--- src/rtl/calc_rr_scheduler.sv ---
// calc_rr_scheduler: round-robin sharing of one calculator over a press/done handshake,
// with timeout abort and tagged, registered responses.
module calc_rr_scheduler #(
    parameter int NREQ    = 4,
    parameter int TIMEOUT = 15
) (
    input  logic              clk,
    input  logic              rst,
    input  logic [NREQ-1:0]   req_valid,
    input  logic [4*NREQ-1:0] req_a,
    input  logic [4*NREQ-1:0] req_b,
    input  logic [3*NREQ-1:0] req_op,
    output logic [NREQ-1:0]   req_ready,
    output logic              rsp_valid,
    output logic [1:0]        rsp_id,
    output logic [7:0]        rsp_data,
    output logic              rsp_err,
    output logic              busy,
    output logic [3:0]        calc_a,
    output logic [3:0]        calc_b,
    output logic [2:0]        calc_op,
    output logic              calc_press,
    input  logic [7:0]        calc_result,
    input  logic              calc_done
);
    typedef enum logic [1:0] {IDLE, WAIT_DONE, RELEASE, RESPOND} state_t;
    state_t          state, state_n;
    logic [1:0]      ptr, ptr_n, gnt, gnt_n, pick, idx;
    logic            hit, err, err_n, expired;
    logic [7:0]      cnt, cnt_n, res, res_n;
    logic [NREQ-1:0] req_ready_n;
    logic            rsp_valid_n, rsp_err_n, calc_press_n, busy_n;
    logic [1:0]      rsp_id_n;
    logic [7:0]      rsp_data_n;
    logic [3:0]      calc_a_n, calc_b_n;
    logic [2:0]      calc_op_n;
    logic [3:0]      a_arr [NREQ];
    logic [3:0]      b_arr [NREQ];
    logic [2:0]      op_arr [NREQ];

    always_comb begin
        for (int i = 0; i < NREQ; i++) begin
            a_arr[i]  = req_a[4*i +: 4];
            b_arr[i]  = req_b[4*i +: 4];
            op_arr[i] = req_op[3*i +: 3];
        end
    end

    // Scan downward from the farthest slot so the first valid at/after ptr wins.
    always_comb begin
        hit  = 1'b0;
        pick = '0;
        idx  = '0;
        for (int k = NREQ - 1; k >= 0; k--) begin
            idx = 2'((int'(ptr) + k) % NREQ);
            if (req_valid[idx]) begin
                hit  = 1'b1;
                pick = idx;
            end
        end
    end

    assign expired = cnt == 8'(TIMEOUT - 1);

    always_comb begin
        state_n      = state;
        ptr_n        = ptr;
        gnt_n        = gnt;
        cnt_n        = cnt + 8'd1;
        err_n        = err;
        res_n        = res;
        calc_a_n     = calc_a;
        calc_b_n     = calc_b;
        calc_op_n    = calc_op;
        calc_press_n = calc_press;
        req_ready_n  = '0;
        rsp_valid_n  = 1'b0;
        rsp_id_n     = '0;
        rsp_data_n   = '0;
        rsp_err_n    = 1'b0;
        case (state)
            IDLE: begin
                cnt_n = '0;
                if (hit) begin
                    state_n      = WAIT_DONE;
                    gnt_n        = pick;
                    err_n        = 1'b0;
                    res_n        = '0;
                    calc_a_n     = a_arr[pick];
                    calc_b_n     = b_arr[pick];
                    calc_op_n    = op_arr[pick];
                    calc_press_n = 1'b1;
                    req_ready_n  = NREQ'(1) << pick;
                end
            end
            WAIT_DONE: if (calc_done || expired) begin
                state_n      = RELEASE;
                cnt_n        = '0;
                calc_press_n = 1'b0;
                err_n        = !calc_done;
                res_n        = calc_done ? calc_result : 8'd0;
            end
            RELEASE: if (!calc_done || expired) begin
                state_n     = RESPOND;
                rsp_valid_n = 1'b1;
                rsp_id_n    = gnt;
                rsp_err_n   = err | calc_done;
                rsp_data_n  = (err | calc_done) ? 8'd0 : res;
            end
            default: begin
                state_n = IDLE;
                ptr_n   = (int'(gnt) == NREQ - 1) ? 2'd0 : gnt + 2'd1;
            end
        endcase
        busy_n = state_n != IDLE;
    end

    always_ff @(posedge clk) begin
        if (rst) begin
            state      <= IDLE;
            ptr        <= '0;
            gnt        <= '0;
            cnt        <= '0;
            err        <= 1'b0;
            res        <= '0;
            calc_a     <= '0;
            calc_b     <= '0;
            calc_op    <= '0;
            calc_press <= 1'b0;
            req_ready  <= '0;
            rsp_valid  <= 1'b0;
            rsp_id     <= '0;
            rsp_data   <= '0;
            rsp_err    <= 1'b0;
            busy       <= 1'b0;
        end else begin
            state      <= state_n;
            ptr        <= ptr_n;
            gnt        <= gnt_n;
            cnt        <= cnt_n;
            err        <= err_n;
            res        <= res_n;
            calc_a     <= calc_a_n;
            calc_b     <= calc_b_n;
            calc_op    <= calc_op_n;
            calc_press <= calc_press_n;
            req_ready  <= req_ready_n;
            rsp_valid  <= rsp_valid_n;
            rsp_id     <= rsp_id_n;
            rsp_data   <= rsp_data_n;
            rsp_err    <= rsp_err_n;
            busy       <= busy_n;
        end
    end
endmodule
--- config.mk ---
export PLATFORM = asap7
export DESIGN_NAME = calc_rr_scheduler
export DESIGN_NICKNAME = d
export VERILOG_FILES = /design/src/rtl/calc_rr_scheduler.sv
export SDC_FILE = /design/constraint.sdc
export NUM_CORES = 1
export LEC_CHECK = 0
export ABC_CLOCK_PERIOD_IN_PS = 627
export BUFFER_PORTS_ARGS = -buffer_cell BUFx3_ASAP7_75t_R
export CAP_MARGIN = 40
export CORE_MARGIN = 1
export CORE_UTILIZATION = 56
export CORNER = TC
export CTS_CLUSTER_SIZE = 25
export DETAILED_ROUTE_END_ITERATION = 6
export PLACE_DENSITY_LB_ADDON = 0.12
export SYNTH_ARGS = -nofsm -noshare
export SYNTH_HDL_FRONTEND = slang
export SYNTH_SLANG_ARGS = --single-unit
--- constraint.sdc ---
# times in ps, capacitances in fF
create_clock -name clk -period 627 [get_ports clk]
set_input_delay 0 -clock clk [delete_from_list [all_inputs] [get_ports clk]]
set_output_delay 0 -clock clk [all_outputs]
set_load 1 [all_outputs]
## Word-level counts from Yosys, hierarchy flattened

Cells that the tools add are included.

- Input port bits: 59
- Register bits after elaboration: 52

- Muxes and demuxes: 43
- Reductions and logical operators: 13
- Equal/unequal tests: 6
- Shifts and indexed selects: 1
- Bitwise operators: 6
- Magnitude comparators: 5
- $add $sub $neg: 5

Operators by type and width:

| operator | number |
|---|---|
| 8-bit two-way mux | 4 |
| 8-bit case mux with 2 select lines | 2 |
| 4-bit binary-select mux with 2-bit select | 2 |
| 2-bit two-way mux | 8 |
| 4-bit two-way mux | 4 |
| 1-bit two-way mux | 13 |
| 2-bit by 3-bit < comparator with 1-bit output (second input constant) | 4 |
| 3-bit OR reduction | 3 |
| 8-bit by 1-bit adder with 8-bit output (second input constant) | 1 |
| 1-bit binary-select mux with 2-bit select | 4 |
| 8-bit by 4-bit == test with 1-bit output (second input constant) | 1 |
| 3-bit binary-select mux with 2-bit select | 1 |
| 3-bit two-way mux | 2 |
| 2-bit case mux with 3 select lines | 1 |
| 2-bit by 1-bit adder with 2-bit output (second input constant) | 2 |
| 2-bit adder (second input constant) | 2 |
| 2-bit by 1-bit == test with 1-bit output (second input constant) | 2 |
| 2-bit inequality test (second input constant) | 2 |
| 1-bit inverter | 4 |
| 1-bit case mux with 2 select lines | 2 |
| 2-bit nonzero test | 2 |
| 4-bit OR reduction | 1 |
| 1-bit by 2-bit left shift with 4-bit output (first input constant) | 1 |
| 3-bit greater-or-equal comparator (second input constant) | 1 |
| other kinds (9) | 10 |

## Depth between registers and ports, before layout

- Depth after elaboration: 11
- Depth in mapped cells: 8

## Worst setup path before layout

No wires, ideal clock.

- Path kind: register to register
- From: register ptr[1]
- To: register calc_b[0]
- Setup slack: 350.8 ps
- Setup time: 19.7 ps
- Clock period less this slack: 276.2 ps
- Arrival time: 256.5 ps
- Data required time: 607.3 ps
- Stages on the path, launching flop included: 9
- Cell sequence: DFFHQNx1 > AND2x2 > AO21x1 > AOI221x1 > BUFx2 > BUFx2 > AND2x2 > AO21x1 > AO21x1

- Longest elaborated chain between the ends: 11

Ends and longest elaborated chain:

| what | line | source |
|---|---|---|
| start, declared | 28 | `logic [1:0] ptr, ptr_n, gnt, gnt_n, pick, idx;` |
| start signal, assigned | 138 | `ptr <= ptr_n;` |
| 2-bit adder | 55 | `idx = 2'((int'(ptr) + k) % NREQ);` |
| 1-bit binary-select mux with 2-bit select | 56 | `if (req_valid[idx]) begin` |
| 1-bit two-way mux (implied by the code) | 56 |  |
| 2-bit two-way mux (4 in a row) | 56 |  |
| 2-bit inverter with 3-bit output (implied by the code) | 90 | `calc_b_n = b_arr[pick];` |
| 4-bit binary-select mux with 2-bit select | 90 |  |
| 4-bit two-way mux (implied by the code) (2 in a row) | 90 |  |
| end signal, assigned | 144 | `calc_b <= calc_b_n;` |
| end, declared | 20 | `output logic [3:0] calc_b,` |

Several ways; a longest one is shown, not always the timed one. The select of a mux whose other input is x is not followed.
A chain may end at the register's enable or synchronous reset.

## Worst setup path after layout

- From: register ptr[1]
- To: register calc_op[1]

- Longest elaborated chain between the ends: 11

Ends and longest elaborated chain:

| what | line | source |
|---|---|---|
| 2-bit adder | 55 |  |
| 1-bit binary-select mux with 2-bit select | 56 |  |
| 1-bit two-way mux (implied by the code) | 56 |  |
| 2-bit two-way mux (4 in a row) | 56 |  |
| 2-bit inverter with 3-bit output (implied by the code) | 91 | `calc_op_n = op_arr[pick];` |
| 3-bit binary-select mux with 2-bit select | 91 |  |
| 3-bit two-way mux (implied by the code) (2 in a row) | 91 |  |
| end signal, assigned | 145 | `calc_op <= calc_op_n;` |
| end, declared | 21 | `output logic [2:0] calc_op,` |

Several ways; a longest one is shown, not always the timed one. The select of a mux whose other input is x is not followed.

==> qor.log <==
INFO  worst_setup_path critical_path.startpoint_type=register
INFO  timing         tns=0ps
INFO  global_routing global_route.usage.total=10.9%
INFO  clocking       post-cts-setup-buffers=0
INFO  timing         skew=8.38ps
INFO  drt            drt.antenna.violating_nets=0
INFO  synthesis      ys_dominant_reg_cell=DFFHQNx1_ASAP7_75t_R
INFO  drt            drc=0
INFO  timing         grt_setup_unrepaired=no
INFO  synthesis      synth_nets=338
INFO  floorplan      design.core.area=61.7µm²
INFO  finish         drive_gt1_share=52.6%
INFO  floorplan      floorplan.rows=29
INFO  drt            vias_post_dr=3233
INFO  synthesis      share_of_synthesized_registers_carrying_an_async_set_or_reset=0%
INFO  outcome        outcome=complete, no violations
INFO  synthesis      synthesis.instances=279
INFO  synthesis      yosys_warnings=1
INFO  synthesis      ys_ff_latch=52
INFO  timing         final-hold-violation-count=0
INFO  placed_design  io_buffer_count=87
INFO  global_routing grt_overflow_total=0
INFO  clocking       cts_max_level=2
INFO  worst_setup_path worst-setup-path-type=register to register
INFO  timing         relSlewSlack=38.6%
INFO  finish         final_cell_mix=BUFx2_ASAP7_75t_R, BUFx3_ASAP7_75t_R, DFFHQNx1_ASAP7_75t_R
INFO  clocking       tritoncts=built
INFO  finish         layoutNonFillerInstCount=516
INFO  timing         setup_violating_endpoint_count_in_the_final_report=0
INFO  floorplan      die_area=98.4µm²
INFO  synthesis      post_synth.cell_area_avg=0.126µm²
INFO  timing         post-route-min-period=382ps
INFO  drt            detailedRoute.firstPassIterationCount=4
INFO  drt            drt_total_wl=865µm
INFO  power_and_ir_drop ir_drop=1.63mV
INFO  drt            wl_per_cell=1.68µm
INFO  power_and_ir_drop power_per_cell_area=4510nW/µm²
INFO  global_routing grt_max_degree=21
INFO  placed_design  dpl.cell_count=410
INFO  timing         fmax=2620MHz
INFO  clocking       clock_tree.buffer_depth=2
INFO  timing         final-max-slew-violation-count=0
INFO  synthesis      synthesis.area=35.2µm²
INFO  clocking       clock_latency=62ps
INFO  min_path       hold_path_class=primary input to register
INFO  floorplan      dieWidth=9.92µm
INFO  global_routing grt_first_pass_wirelength=1400µm
INFO  placed_design  postPlaceCellArea=43.3µm²
INFO  timing         worstMarginPinSlew=197ps
INFO  floorplan      ios=88
INFO  synthesis      yosysUniqueCellTypes=30
INFO  finish         insertedDiodeCount=0
INFO  placed_design  gpl.final_weighted_congestion=0.537
INFO  clocking       cts.reportedPaths.clkPinSlew=55ps
INFO  power_and_ir_drop totalPowerFinal=0.000233W
INFO  synthesis      synth_seq_area_share=43.1%
INFO  clocking       ctsResizeCount=0
INFO  clocking       cts.sinks=52
INFO  power_and_ir_drop p_leak=48.9nW
INFO  timing         final_min_period_over_clock_period=61.0%
INFO  finish         final_common_cell=BUFx2_ASAP7_75t_R
INFO  placed_design  dp_hpwl=539µm
INFO  worst_setup_path worst-endpoint-arrival=432ps
INFO  finish         stdcell_area=51.7µm²
INFO  clocking       cts_buffers=5
INFO  flow_run       max_cap_violations=0
INFO  finish         synthToLayoutAreaGrowth=47.1%
INFO  drt            vias_per_cell=6.27
INFO  worst_setup_path cp.required=677ps
INFO  timing         finalHoldWorstSlack=3.71ps
INFO  clocking       root_buffer=BUFx2_ASAP7_75t_R
INFO  global_routing number_of_global_route_vias_before_repair=3214
INFO  drt            drt_first_iter_violations=52
INFO  floorplan      initial_utilization=56.9%
INFO  finish         n_fill_cell=261
INFO  finish         design.final.nets=516
INFO  floorplan      die_h=9.92µm
INFO  clocking       cts_stage_hold_buffer_count=98
INFO  worst_setup_path crit_fanout=20
INFO  worst_setup_path end_kind=register
sequential cells by signal (all words and copies together) (netlist names), 2 cells and up:
name	flops
req_ready	4
calc_b	4
gnt	2
rsp_data	8
calc_op	3
res	8
state	2
ptr	2
cnt	8
rsp_id	2
calc_a	4
final cells by class:
class / count / area, µm² / share of cell area, %
clock inverters: 2 / 0.437 / 0.846
clock buffers: 6 / 0.802 / 1.55
well taps: 58 / 1.69 / 3.27
flip-flops and latches: 52 / 15.2 / 29.3
multi-input cells: 166 / 16.8 / 32.5
inverters: 47 / 2.06 / 3.98
repair buffers: 185 / 14.8 / 28.5
path summary, 6_finish.rpt:
| path | depth (start not counted) | slack, ps | start | endpoint |
|---|---|---|---|---|
| setup / recovery | 8 | 245 | ptr[1] | calc_op[1] |
| hold / removal | 5 | 4 | req_op[3] | calc_op[0] |
| setup reg to reg | 8 | 245 | ptr[1] | calc_op[1] |
| hold reg to reg | 1 | 51 | res[6] | rsp_data[6] |
worst max-delay path: stages, from the launching register on:
cell	delay, ps
DFFHQNx1_ASAP7_75t_R	78
AND2x2_ASAP7_75t_R	32
AO21x1_ASAP7_75t_R	25
AOI221x1_ASAP7_75t_R	93
AND3x1_ASAP7_75t_R	59
AO221x1_ASAP7_75t_R	33
BUFx2_ASAP7_75t_R	19
AO21x1_ASAP7_75t_R	15
BUFx2_ASAP7_75t_R	18
logic make-up after synthesis:
kind of cell	count (synthesis)	synth area share (%)
buffers and inverters	61	9.08
flip-flops	52	43.1
AND/OR/NAND/NOR	107	28.6
XOR/XNOR	3	1.37
AO/OA/AOI/OAI	56	17.8
layer usage:
layer / share of wire (%) / track usage [%] / wire (µm) / vias up
M6: 0 / 0 / 0 / 0
M2: 35 / 23.3 / 306 / 1654
M4: 11 / 3.14 / 94 / 53
M1: - / - / - / 1292
M7: 0 / 0 / 0 / -
M5: 5.0 / 2.93 / 43 / 0
M3: 49 / 23.1 / 421 / 234
cells in the mapped netlist, types with 2 or more instances:
master,instances,area share (%)
BUFx2_ASAP7_75t_R,10,2.1
OR3x1_ASAP7_75t_R,10,2.5
OA211x2_ASAP7_75t_R,7,2.3
NAND2x1_ASAP7_75t_R,13,3.2
XOR2x2_ASAP7_75t_R,3,1.4
OA21x2_ASAP7_75t_R,8,2.3
AND4x1_ASAP7_75t_R,12,3.5
DFFHQNx1_ASAP7_75t_R,52,43
AO22x1_ASAP7_75t_R,8,3.0
AND3x1_ASAP7_75t_R,20,5.0
AO21x1_ASAP7_75t_R,20,5.0
OR4x1_ASAP7_75t_R,6,1.7
BUFx3_ASAP7_75t_R,3,0.75
OR2x2_ASAP7_75t_R,6,1.5
AO221x1_ASAP7_75t_R,5,2.1
OAI21x1_ASAP7_75t_R,2,0.66
OAI22x1_ASAP7_75t_R,2,0.83
NOR2x1_ASAP7_75t_R,15,3.7
INVx1_ASAP7_75t_R,47,5.8
AND2x2_ASAP7_75t_R,20,5.0
per-stage QoR:
step                      util (%)  worst slack [ps]
after detailed placement      70.2               286
after global routing          83.8               233
after global placement        70.2               292
after CTS                     83.8               253
after floorplan                  -               351
final                         83.8               245
where the power goes:
part           internal, W  switching (W)
clock            0.0000265      0.0000354
combinational    0.0000354      0.0000257
sequential        0.000106     0.00000410
(Power assumes the default switching activity.)
